==> src/rtl/spi_slave.sv <==
// spi_slave: SPI mode-0 slave, MSB first, oversampled on the system clock
// with a one-entry transmit buffer and strobed receive words.
module spi_slave #(
    parameter int DATA_WIDTH = 8,
    parameter int SYNC_STAGES = 2,
    parameter logic [DATA_WIDTH-1:0] IDLE_WORD = 8'hFF
) (
    input  logic                  clk,
    input  logic                  rst,
    input  logic                  sclk,
    input  logic                  ss,
    input  logic                  mosi,
    output logic                  miso,
    output logic                  miso_oe,
    input  logic [DATA_WIDTH-1:0] tx_data,
    input  logic                  tx_valid,
    output logic                  tx_ready,
    output logic [DATA_WIDTH-1:0] rx_data,
    output logic                  rx_valid,
    output logic                  busy,
    output logic                  underrun,
    output logic                  abort,
    output logic [31:0]           debug
);
    localparam int CW = $clog2(DATA_WIDTH);

    typedef enum logic {IDLE, ACTIVE} state_t;
    state_t state;

    logic [SYNC_STAGES-1:0] sclk_sync, ss_sync, mosi_sync;
    logic                   prev_sclk, prev_ss;
    logic                   sync_sclk, sync_ss, sync_mosi;
    logic                   rise, fall, ss_fall, ss_rise;
    logic                   active, load, shift;
    logic [DATA_WIDTH-1:0]  tx_shift, rx_shift, tx_buf;
    logic [CW-1:0]          bit_cnt;
    logic                   reload;
    logic [2*DATA_WIDTH+15:0] debug_full;

    assign sync_sclk = sclk_sync[SYNC_STAGES-1];
    assign sync_ss   = ss_sync[SYNC_STAGES-1];
    assign sync_mosi = mosi_sync[SYNC_STAGES-1];
    assign rise      = sync_sclk & ~prev_sclk;
    assign fall      = ~sync_sclk & prev_sclk;
    assign ss_fall   = ~sync_ss & prev_ss;
    assign ss_rise   = sync_ss & ~prev_ss;
    assign active    = state == ACTIVE;

    // ss deassertion outranks any sclk edge seen in the same cycle
    assign load  = (!active && ss_fall) || (active && !ss_rise && fall && reload);
    assign shift = active && !ss_rise && fall && !reload;

    assign miso    = active ? tx_shift[DATA_WIDTH-1] : 1'b1;
    assign miso_oe = active;
    assign busy    = active;

    assign debug_full = {tx_shift, rx_shift, 11'b0, 4'(bit_cnt), active};
    assign debug      = 32'(debug_full);

    always_ff @(posedge clk or negedge rst) begin
        if (!rst) begin
            sclk_sync <= '0;
            ss_sync   <= '1;
            mosi_sync <= '1;
            prev_sclk <= 1'b0;
            prev_ss   <= 1'b1;
            state     <= IDLE;
            tx_shift  <= '0;
            rx_shift  <= '0;
            tx_buf    <= '0;
            tx_ready  <= 1'b1;
            bit_cnt   <= '0;
            reload    <= 1'b0;
            rx_data   <= '0;
            rx_valid  <= 1'b0;
            underrun  <= 1'b0;
            abort     <= 1'b0;
        end else begin
            sclk_sync <= {sclk_sync[SYNC_STAGES-2:0], sclk};
            ss_sync   <= {ss_sync[SYNC_STAGES-2:0], ss};
            mosi_sync <= {mosi_sync[SYNC_STAGES-2:0], mosi};
            prev_sclk <= sync_sclk;
            prev_ss   <= sync_ss;
            rx_valid  <= 1'b0;
            underrun  <= 1'b0;
            abort     <= 1'b0;
            if (tx_valid && tx_ready) begin
                tx_buf   <= tx_data;
                tx_ready <= 1'b0;
            end
            // a reload uses the buffer state from before this cycle's write
            if (load) begin
                if (!tx_ready) begin
                    tx_shift <= tx_buf;
                    tx_ready <= 1'b1;
                end else begin
                    tx_shift <= IDLE_WORD;
                    underrun <= 1'b1;
                end
            end
            if (shift)
                tx_shift <= {tx_shift[DATA_WIDTH-2:0], 1'b0};
            if (!active) begin
                if (ss_fall) begin
                    state   <= ACTIVE;
                    bit_cnt <= '0;
                    reload  <= 1'b0;
                end
            end else if (ss_rise) begin
                state    <= IDLE;
                abort    <= bit_cnt != '0;
                bit_cnt  <= '0;
                rx_shift <= '0;
                reload   <= 1'b0;
            end else begin
                if (fall)
                    reload <= 1'b0;
                if (rise) begin
                    rx_shift <= {rx_shift[DATA_WIDTH-2:0], sync_mosi};
                    if (bit_cnt == CW'(DATA_WIDTH - 1)) begin
                        rx_data  <= {rx_shift[DATA_WIDTH-2:0], sync_mosi};
                        rx_valid <= 1'b1;
                        bit_cnt  <= '0;
                        reload   <= 1'b1;
                    end else begin
                        bit_cnt <= bit_cnt + 1'b1;
                    end
                end
            end
        end
    end
endmodule

==> config.mk <==
export PLATFORM = asap7
export DESIGN_NAME = spi_slave
export DESIGN_NICKNAME = d
export VERILOG_FILES = /design/src/rtl/spi_slave.sv
export SDC_FILE = /design/constraint.sdc
export NUM_CORES = 1
export LEC_CHECK = 0
export BUFFER_PORTS_ARGS = -buffer_cell BUFx4_ASAP7_75t_R
export CORE_UTILIZATION = 50
export CORNER = TC
export CTS_CLUSTER_DIAMETER = 15
export DETAILED_ROUTE_END_ITERATION = 16
export GPL_TIMING_DRIVEN = 0
export PLACE_DENSITY_LB_ADDON = 0.25
export SYNTH_ARGS = -nofsm -noshare
export SYNTH_HDL_FRONTEND = slang
export SYNTH_SLANG_ARGS = --single-unit
==> constraint.sdc <==
# times in ps, capacitances in fF
create_clock -name clk -period 240 [get_ports clk]
set_input_delay 72 -clock clk [delete_from_list [all_inputs] [get_ports clk]]
set_output_delay 72 -clock clk [all_outputs]
set_load 0.5 [all_outputs]
Word-level counts from Yosys, hierarchy flattened
Cells that the tools add are included.
{ "op_classes": {"add_sub_neg": 1, "multipliers": 0, "n_div": 0, "magnitude_cmp": 0, "n_eq_ne": 2, "n_shift": 0, "muxes": 31, "bitwise_logic": 9, "n_reduce_logical": 17} }
{ "ops": {"columns": ["operator", "n"], "rows": [
  ["8-bit 2-to-1 mux", 5],
  ["1-bit 2-to-1 mux", 21],
  ["3-bit 2-to-1 mux", 5],
  ["1-bit logical AND", 6],
  ["2-bit nonzero test", 3],
  ["1-bit NOT", 5],
  ["1-bit AND", 4],
  ["2-bit AND reduction", 2],
  ["4-bit AND reduction", 1],
  ["3-bit by 1-bit adder with 3-bit output (second input constant)", 1],
  ["3-bit equality test (second input constant)", 1],
  ["1-bit zero test", 3],
  ["3-bit by 1-bit inequality test with 1-bit output (second input constant)", 1],
  ["3-bit nonzero test", 1],
  ["1-bit logical OR", 1]
]} }
{ "totals": {"regBits": 49, "latchBits": 0, "ramBits": 0, "romBits": 0, "input_bits": 14, "output_inout_bits": 47, "memories": 0} }

Depth between registers and ports, before layout
Gate-level depths: netlist of run 1.
{ "depth": {"ltp_word": 9, "mapped_depth": 6} }

Worst setup path after synthesis of run 1
OpenSTA, ideal clock, no wires.
{ "synth_path": {"path_kind": "reg2reg", "start": "reg state, in the netlist busy", "end": "reg tx_shift[0]", "t_arrival_ps": 205.1, "path_slack_ps": 7.3, "stages_incl_launch_ff": 6, "n_path_buf": 2, "synth_period_minus_slack_ps": 232.7, "path_cell_list": "DFFASRHQNx1 > BUFx12f > AO21x2 > BUFx2 > OA211x2 > AOI211x1"} }
{ "synth_between": {"elab_chain_len": 5, "word_cells_on_any_way": 9, "cone_classes": "1 x mux; 8 x reduce/logical"} }
{ "synth_rtl": {"columns": ["element", "line_no", "rtl"], "rows": [
  ["start, declared", "28", "state_t state;"],
  ["start signal, assigned", "67", "state <= IDLE;"],
  ["start signal, assigned", "105", "state <= ACTIVE;"],
  ["start signal, assigned", "110", "state <= IDLE;"],
  ["1-bit logical AND (2 in series)", "50, 51", null],
  ["1-bit logical AND", "50", "assign load = (!active && ss_fall) || (active && !ss_rise && fall && reload);"],
  ["1-bit logical OR", "50", null],
  ["2-bit nonzero test (no line)", null, null],
  ["end signal, assigned", "94", "tx_shift <= tx_buf;"],
  ["end signal, assigned", "102", "tx_shift <= {tx_shift[DATA_WIDTH-2:0], 1'b0};"],
  ["end, declared", "35", "logic [DATA_WIDTH-1:0] tx_shift, rx_shift, tx_buf;"]
]} }
Parallel ways exist; a longest one is shown, timed or not.
A chain may end at the register's enable or synchronous reset.

Worst setup path after layout of run 1
{ "layout_path": {"start": "reg state, in the netlist busy", "end": "out miso_oe"} }
{ "layout_lines": {"columns": ["element", "line_no", "rtl"], "rows": [
  ["end, declared", "14", "output logic miso_oe,"]
]} }
No word-level cell between the ends.

==> out/results.txt, run 1 <==
Status: complete, but fails checks
Violated checks: negative setup slack
Number of fill cells in the layout: 363
Cell Rows: 30
Layout Nets: 394
Comb power frac: 0.452
Per-cell via count in the routed design: 5.81
Post-synthesis instance area: 35.6 um2
Cell Pwr Density: 14400 nW/um2
Post-synthesis area per instance: 0.154 um2
Part of the cycle the worst path needs: 1.11
DRC errors left: 0
CTS HTree Levels: 2
Routability-driven placement congestion ratio: 0.528
CTS clk-pin slew, worst paths: 43 ps
Number of global-route vias before repair: 2329
First-pass GRT wire length: 1020 um
Cell total after placement: 398
Number of buffers created by CTS: 5
Portion of total power attributed to sequential cells: 0.387
Kind of cell adding the most delay to the critical path: buffers and inverters
TritonCTS clock tree: done
Clk Latency, worst-skew pair: 57 ps
Time the final worst path needs with I/O delays and setup: 265 ps
Diodes inserted: 0
Area of the placeable core: 67.8 um2
Post-CTS Hold Buffers: 0
Half-perimeter wire length after detailed placement: 436 um
Actual transition at the worst max-transition pin: 137 ps
Maximum net fanout on the critical path: 5
Proportion of layout cells with a drive suffix above 1: 0.402
Arrival time worst endpoint: 193 ps
Worst stage delay on the critical path: 68 ps
Via total after detailed routing: 2564
Clock buffer depth: 2
Initial standard-cell utilization of the core: 0.526
Cell seen most often among critical-path stages: BUFx6f
Warnings, synthesis: 1
Pin count of the biggest net entering global routing: 50
Die boundary height: 10.4 um
Worst Hold Margin: 16.3 ps
Setup TNS after final layout: -128 ps
Length of routed M3 wiring: 319 um
Endpoints failing setup: 13
Unrepaired setup endpoints after global routing: true
Share of power burned in the clock network: 0.161
Kind of end point of the critical path: primary output
Number of DRC markers in iteration 0: 39
Crit-path slowest cell: DFFASRHQNx1
Leakage power of the design: 0.0394 uW
Total track usage: 0.0709
Cell internal pwr: 471 uW
Synth Register Bits: 49
Net switching power figure: 245 uW
WP buf/inv: 4
Final hold violation count: 0
Drt total wl: 641 um
Final number of max-transition violations: 0
Critical Path Source Type: register
Worst vdd ir: 4910 uV
Antenna-violating nets left: 0
Required time of the critical path: 168 ps
Worst min-delay path category: in2reg
Clk sink count: 49
Detailed-routing wirelength on M2: 233 um
Setup slack of the critical path after layout: -25.4 ps
Detailed-route wire length per cell: 1.45 um
Number of cells produced by synthesis: 231
Count of boundary I/O pins: 61
Die Width: 10.4 um
PortBufs: 48
Final instance count without filler cells: 441
Synth unique cells: 36
Worst Path Class, Setup: reg2out
Overflow left after global routing: 0
Largest clock skew in the final design: 6.19 ps
Share of synthesized area occupied by flip-flops and latches: 0.521
Detailed-router iteration count before antenna repair: 3
WL M4: 64 um
Layout-stage area growth over the synthesis result: 39.4%
Clock Tree Root: BUFx2
Maximum clock rate: 3.77 GHz
Switching share of total power: 0.342
Overall die area: 109 um2
Cell-by-cell listing of the critical path: BUFx12 -> INVx8 -> BUFx6f -> BUFx6f
MaxCap Viol Count: 0
Slew headroom: 0.571
-- flip-flops by register name (all words and copies together) (netlist names), 2 cells and up --
| register | count |
|---|---|
| rx_data | 8 |
| rx_shift | 8 |
| tx_buf | 8 |
| tx_shift | 8 |
| bit_cnt | 3 |
| mosi_sync | 2 |
| sclk_sync | 2 |
| ss_sync | 2 |
-- worst paths after layout --
check	depth (start not counted)	endpoint	start	slack, ps
max	4	miso_oe	busy	-25
min	1	ss_sync[0]	ss	16
max reg2reg	7	tx_shift[0]	busy	-16
min reg2reg	1	ss_sync[1]	ss_sync[0]	40
max in group asynchronous	1	prev_ss	rst	142
min in group asynchronous	1	tx_buf[1]	rst	23
-- metrics by stage --
stage	util	total power, uW	cell area [um2]	setup slack [ps]
4_1_cts	0.711	699	48.2	-26.3
3_3_place_gp	0.662	556	44.9	-1.17
5_1_grt	0.733	741	49.7	-33.5
6_report	0.733	716	49.7	-25.4
3_5_place_dp	0.662	559	44.9	-2.34
2_1_floorplan	-	479	38.2	7.33
-- routing by layer --
metal | global-route usage | part of all wire | up-vias
M5 | 0.0248 | 0.036 | 0
M6 | 0 | 0 | 0
M1 | - | - | 989
M4 | 0.0228 | 0.10 | 39
M3 | 0.140 | 0.50 | 163
M2 | 0.160 | 0.36 | 1373
M7 | 0 | 0 | -
-- Yosys cell counts --
master	n	area [um2]
OR3x2	1	0.102
AO21x1	18	1.57
AOI22x1	1	0.146
BUFx3	1	0.0875
OAI22x1	8	1.17
BUFx6f	1	0.146
AOI21x1	9	1.05
INVx3	1	0.0729
AND3x1	2	0.175
INVx2	1	0.0583
AND2x2	4	0.350
BUFx2	19	1.39
OA211x2	8	0.933
INVx1	42	1.84
NOR2x1	9	0.787
NOR3x1	1	0.160
OAI21x1	1	0.117
NAND2x2	1	0.146
AO33x2	1	0.146
INVx8	1	0.146
NOR2x2	1	0.146
AOI221x1	1	0.204
OA21x2	5	0.510
OR2x2	1	0.0875
AND4x1	9	0.919
NAND2x1	10	0.875
OR3x1	11	0.962
BUFx12f	1	0.262
AO31x2	7	1.63
NAND3x2	1	0.292
DFFASRHQNx1	49	18.6
OA31x2	1	0.219
TIEHIx1	1	0.0437
TIELOx1	1	0.0437
AO21x2	1	0.102
AOI211x1	1	0.175
-- what timing repair did --
action / CTS / global route
setup buffers: 19 / 12
endpoints found under the hold margin: 0 / 0
gates resized for setup: 25 / 21
endpoints found under the setup margin: 39 / 50
pin swaps: 3 / 8
gates cloned: 3 / 1
-- worst reg2reg max path, stage by stage (launching register included) --
cell and delay, ps:
DFFASRHQNx1 66, BUFx12 28, INVx8 9, BUFx3 19, OR3x2 42, BUFx6f 23, OA211x2 36, AOI211x1 15
-- cell type report --
cell class              count  area (um2)  share of cell area
inverters                  45        2.19              0.0440
flip-flops and latches     49        18.6               0.374
clock inverters             1      0.0729             0.00147
clock buffers               7       0.612              0.0123
repair buffers             81        8.31               0.167
well taps                  60        1.75              0.0352
plain buffers              22        2.16              0.0434
tie cells                  61        2.67              0.0537
multi-input cells         115        13.3               0.269
-- layout by cell type (no fill, tap or decap), types with 11 or more instances in the layout --
master,n
BUFx4,27
INVx1,37
TIEHIx1,49
BUFx2,21
BUFx3,31
DFFASRHQNx1,49
AO21x1,18
TIELOx1,12
BUFx4f,19
OR3x1,11
-- cells by family after synthesis --
kind of cell | count (synthesis) | synth area share
compound gates | 62 | 0.224
buf+inv | 67 | 0.112
flops | 49 | 0.521
other cells | 2 | 0.00245
simple gates | 51 | 0.140
-- power by group through the flow --
stage / sequential (uW) / combinational, uW / clock [uW]
after global placement: 285 / 271 / 0
after global routing: 280 / 338 / 122
after floorplan: 282 / 197 / 0
after CTS: 275 / 308 / 116
final: 277 / 323 / 115
after detailed placement: 286 / 273 / 0
(Power assumes the default switching activity.)
==> run 2, diff against run 1 <==
--- a/config.mk
+++ b/config.mk
@@ -5,7 +5,7 @@
 export SDC_FILE = /design/constraint.sdc
 export NUM_CORES = 1
 export LEC_CHECK = 0
-export BUFFER_PORTS_ARGS = -buffer_cell BUFx4_ASAP7_75t_R
+export BUFFER_PORTS_ARGS = -buffer_cell BUFx2_ASAP7_75t_R
 export CORE_UTILIZATION = 50
 export CORNER = TC
 export CTS_CLUSTER_DIAMETER = 15
==> out/results.txt, run 2 (synthesized netlist as in run 1, its figures left out) <==
Reg-to-reg critical path endpoint: tx_shift[0]
Via total after detailed routing: 2551
Total track usage: 0.0711
Portion of total power attributed to sequential cells: 0.405
First-pass GRT wire length: 1010 um
Layout-stage area growth over the synthesis result: 33.7%
MaxCap Viol Count: 0
Overall die area: 109 um2
Number of buffers created by CTS: 5
M4 global-route usage: 0.0242
Reg2reg setup slack: -14 ps
Clock buffer depth: 2
Cell internal pwr: 443 uW
Final number of max-transition violations: 0
Worst vdd ir: 3700 uV
Number of fill cells in the layout: 370
Worst min-delay path category: in2reg
Maximum clock rate: 3.77 GHz
Most common cell after layout, fill and taps aside: BUFx2
Number of DRC markers in iteration 0: 47
Net switching power figure: 236 uW
Die boundary height: 10.4 um
DRC errors left: 0
Worst Path Class, Setup: reg2out
Required time of the critical path: 168 ps
Leakage power of the design: 0.0351 uW
Half-perimeter wire length after detailed placement: 444 um
Antenna-violating nets left: 0
Part of the cycle the worst path needs: 1.11
Overflow left after global routing: 0
Drt total wl: 646 um
Detailed-routing wirelength on M2: 248 um
Flip-flop and latch area: 18.6 um2
M2 capacity usage during global routing: 0.168
Per-cell via count in the routed design: 5.85
Clk Latency, worst-skew pair: 57 ps
Worst Hold Launch: sclk
Final hold violation count: 0
Proportion of layout cells with a drive suffix above 1: 0.380
Arrival time worst endpoint: 193 ps
Endpoints failing setup: 14
Slew headroom: 0.297
Setup slack of the critical path after layout: -25.2 ps
Status: complete, but fails checks
Detailed-route wire length per cell: 1.48 um
Switching share of total power: 0.347
CTS HTree Levels: 2
Share of the core filled with cells in the final layout: 0.703
Startpoint of the lowest-slack register-to-register path: busy
Die Width: 10.4 um
Clk sink count: 49
CTS clk-pin slew, worst paths: 43 ps
TritonCTS clock tree: done
Routability-driven placement congestion ratio: 0.524
Critical Path Source Type: register
Diodes inserted: 0
Cell Pwr Density: 14300 nW/um2
Number of global-route vias before repair: 2210
PortBufs: 48
Clock Tree Root: BUFx2
Initial standard-cell utilization of the core: 0.526
Time the final worst path needs with I/O delays and setup: 265 ps
Critical Path Source: busy
Pin count of the biggest net entering global routing: 50
Length of routed M3 wiring: 314 um
M3 global-route usage: 0.133
Violated checks: negative setup slack
Actual transition at the worst max-transition pin: 225 ps
WL M4: 57 um
Layout Nets: 390
Share of power burned in the clock network: 0.167
Total area of multi-input combinational cells: 13.3 um2
Area of the placeable core: 67.8 um2
Count of boundary I/O pins: 61
Largest clock skew in the final design: 6.86 ps
Cell Rows: 30
Worst Hold Margin: 8.65 ps
Top library cells by usage in the layout, fill and taps aside: 56 x BUFx2, 49 x DFFASRHQNx1, 49 x TIEHIx1
Top Usage Layer GRT: M2
Kind of end point of the critical path: primary output
Depth of the worst register-to-register path: 7
Detailed-router iteration count before antenna repair: 3
Critical path endpoint: debug[0]
Comb power frac: 0.428
Maximum net fanout on the critical path: 5
Unrepaired setup endpoints after global routing: true
## run 2: cell types whose count changed in the layout (fill, tap and decap cells not counted), moves of 4 or more
cell	before	now
BUFx3	31	38
INVx2	6	2
BUFx4	27	0
BUFx2	21	56
BUFx4f	19	0
INVx1	37	41
## run 2: metrics by stage
step	total power (uW)	setup TNS (ps)	cells	area, um2	worst slack [ps]
6_report	680	-138	436	47.6	-25.2
5_1_grt	704	-279	436	47.6	-35.1
4_1_cts	668	-113	423	46.4	-26.7
3_5_place_dp	540	-12.4	398	43.5	-3.60
3_3_place_gp	536	-2.75	398	43.5	-1.32
2_1_floorplan	479	0	290	38.2	7.33
## run 2: worst min-delay path by stage
stage                   endpoint  slack [ps]  depth (start not counted)
floorplan           mosi_sync[0]          45                          0
global placement      ss_sync[1]          47                          1
detailed placement  sclk_sync[1]          47                          1
CTS                 sclk_sync[0]           7                          1
global route        mosi_sync[0]           3                          1
finish              sclk_sync[0]           9                          1
## run 2: repair_timing
item | CTS | global route
setup endpoints to repair | 37 | 43
gates cloned | 3 | 2
setup buffers | 15 | 12
pin swaps | 4 | 4
gates resized for setup | 19 | 12
hold buffers | 0 | 0
## run 2: power by group through the flow
stage / sequential [uW] / combinational [uW] / clock, uW
final: 275 / 291 / 113
after global routing: 277 / 304 / 123
after CTS: 276 / 276 / 116
after detailed placement: 286 / 253 / 0
after global placement: 285 / 251 / 0
after floorplan: 282 / 197 / 0
## run 2: layout make-up
cell class / instances / area share
clock inverters: 1 / 0.00153
clock buffers: 6 / 0.0119
repair buffers: 77 / 0.135
inverters: 45 / 0.0447
multi-input cells: 115 / 0.279
plain buffers: 22 / 0.0453
tie cells: 61 / 0.0560
flip-flops and latches: 49 / 0.390
well taps: 60 / 0.0367
## run 2: metal layers
layer / share of wire / vias to the layer above
M4: 0.088 / 36
M5: 0.039 / 0
M2: 0.38 / 1377
M6: 0 / 0
M7: 0 / -
M1: - / 980
M3: 0.49 / 158
## run 2: critical path, cell delays in order, from the launching register on
cell         delay, ps
DFFASRHQNx1         68
BUFx12              31
INVx8                9
BUFx6f              15
BUFx6f              13
==> run 3, diff against run 2 <==
--- a/config.mk
+++ b/config.mk
@@ -6,12 +6,14 @@
 export NUM_CORES = 1
 export LEC_CHECK = 0
 export BUFFER_PORTS_ARGS = -buffer_cell BUFx2_ASAP7_75t_R
+export CORE_ASPECT_RATIO = 1.25
 export CORE_UTILIZATION = 50
 export CORNER = TC
 export CTS_CLUSTER_DIAMETER = 15
 export DETAILED_ROUTE_END_ITERATION = 16
 export GPL_TIMING_DRIVEN = 0
 export PLACE_DENSITY_LB_ADDON = 0.25
+export SKIP_LAST_GASP = 1
 export SYNTH_ARGS = -nofsm -noshare
 export SYNTH_HDL_FRONTEND = slang
 export SYNTH_SLANG_ARGS = --single-unit
==> constraint.sdc (replaced) <==
# times in ps, capacitances in fF
create_clock -name clk -period 240 [get_ports clk]
set_input_delay 24 -clock clk [delete_from_list [all_inputs] [get_ports clk]]
set_output_delay 24 -clock clk [all_outputs]
set_load 0.5 [all_outputs]
==> out/results.txt, run 3 (synthesized netlist as in run 1, its figures left out) <==
Status: completed
Unrepaired setup endpoints after global routing: true
Worst min-delay path category: in2async
Count of boundary I/O pins: 61
Layout Nets: 389
Proportion of layout cells with a drive suffix above 1: 0.383
Top library cells by usage in the layout, fill and taps aside: 96 x BUFx2, 49 x DFFASRHQNx1, 49 x TIEHIx1
Share of the core filled with cells in the final layout: 0.677
Flip-flop and latch area: 18.6 um2
First-pass GRT wire length: 1040 um
Worst Path Class, Setup: reg2reg
Leakage power of the design: 0.0308 uW
Layout-stage area growth over the synthesis result: 30.9%
Reg2reg setup slack: 5 ps
Maximum clock rate: 4.26 GHz
Depth of the worst register-to-register path: 6
Initial standard-cell utilization of the core: 0.517
Routability-driven placement congestion ratio: 0.551
Topmost layer with routed signal wires: M5
Final number of max-transition violations: 0
Overflow left after global routing: 0
Area of the placeable core: 68.9 um2
Number of DRC markers in iteration 0: 31
Number of buffers created by CTS: 5
Pin count of the biggest net entering global routing: 50
Critical path endpoint: tx_shift[1]
Time the final worst path needs with I/O delays and setup: 235 ps
Detailed-router iteration count before antenna repair: 3
Length of routed M3 wiring: 306 um
Post-place instance area: 43.7 um2
Per-cell via count in the routed design: 5.64
Actual transition at the worst max-transition pin: 216 ps
MaxCap Viol Count: 0
Worst vdd ir: 4360 uV
Worst Hold Margin: 5.72 ps
Switching share of total power: 0.359
Detailed-route wire length per cell: 1.36 um
Die Width: 9.55 um
Clk Latency, worst-skew pair: 58 ps
PortBufs: 48
Most common cell after layout, fill and taps aside: BUFx2
Critical Path Source Type: register
Final hold violation count: 0
Net switching power figure: 233 uW
Slew headroom: 0.325
Critical Path Source: busy
DRC errors left: 0
Cell Rows: 34
Part of the cycle the worst path needs: 0.979
Diodes inserted: 0
Number of fill cells in the layout: 392
CTS clk-pin slew, worst paths: 46 ps
Die boundary height: 11.4 um
Detailed-routing wirelength on M2: 205 um
Half-perimeter wire length after detailed placement: 442 um
Comb power frac: 0.407
Startpoint of the lowest-slack register-to-register path: busy
Via total after detailed routing: 2502
Clock Tree Root: BUFx2
Drt total wl: 606 um
Largest clock skew in the final design: 7.29 ps
WL M4: 64 um
Maximum net fanout on the critical path: 12
Share of power burned in the clock network: 0.165
Antenna-violating nets left: 0
Cell internal pwr: 415 uW
Required time of the critical path: 280 ps
CTS HTree Levels: 2
Total area of multi-input combinational cells: 13.0 um2
Setup TNS after final layout: 0 ps
Clk sink count: 49
Kind of end point of the critical path: register
Total track usage: 0.0725
Overall die area: 109 um2
Cell area after layout: 46.6 um2
Number of global-route vias before repair: 2389
Clock buffer depth: 2
Portion of total power attributed to sequential cells: 0.428
Endpoints failing setup: 0
Reg-to-reg critical path endpoint: tx_shift[1]
Arrival time worst endpoint: 275 ps
Cell Pwr Density: 13900 nW/um2
TritonCTS clock tree: done
[run 3: cell count changes in the layout (fill, tap and decap cells not counted), sizes merged]
cell   delta
NAND2     -1
BUF       +1
INV       +1
NAND3     -1
[run 3: per-layer routing]
| layer | vias up | GRT usage |
|---|---|---|
| M7 | - | 0 |
| M3 | 148 | 0.147 |
| M2 | 1341 | 0.153 |
| M1 | 976 | - |
| M6 | 0 | 0 |
| M5 | 0 | 0.0291 |
| M4 | 37 | 0.0272 |
[run 3: metrics by stage]
| step | instances | total power (uW) | worst slack (ps) |
|---|---|---|---|
| after floorplan | 290 | 479 | 7.33 |
| after global placement | 406 | 536 | -1.46 |
| after detailed placement | 406 | 538 | -3.37 |
| after CTS | 442 | 650 | 0.146 |
| after global routing | 444 | 675 | -1.61 |
| final | 444 | 648 | 5.06 |
[run 3: what timing repair did]
action / 4_1_cts / 5_1_grt
setup endpoints to repair: 26 / 19
pin swaps: 2 / 0
hold endpoints to repair: 10 / 1
gates resized for setup: 2 / 3
hold buffers: 23 / 1
setup buffers: 6 / 1
[run 3: final cells by class]
type,instances,area share
Multi-Input combinational cell,113,0.278
Tie cell,61,0.0572
Sequential cell,49,0.398
Clock inverter,2,0.00375
Tap cell,68,0.0425
Timing Repair Buffer,79,0.127
Buffer,21,0.0381
Inverter,45,0.0456
Clock buffer,6,0.00938
[run 3: worst min-delay path by stage]
stage / to / depth (start not counted) / slack, ps
final: tx_buf[4] / 1 / 6
after global routing: tx_buf[0] / 4 / 4
after CTS: tx_buf[0] / 3 / 2
after detailed placement: mosi_sync[0] / 1 / 30
after global placement: sclk_sync[0] / 1 / 29
after floorplan: mosi_sync[0] / 0 / -3
[run 3: power groups by stage]
stage	Sequential, uW	Clock, uW	Combinational [uW]
6_report	277	107	264
5_1_grt	281	115	279
4_1_cts	278	109	264
3_5_place_dp	286	0	252
3_3_place_gp	285	0	250
2_1_floorplan	282	0	197
[run 3: critical path: stages, from the launching register on]
cell and delay (ps):
DFFASRHQNx1 67, BUFx12 28, INVx8 7, OR3x2 46
OAI21x1 15, BUFx6f 26, AO31x2 23
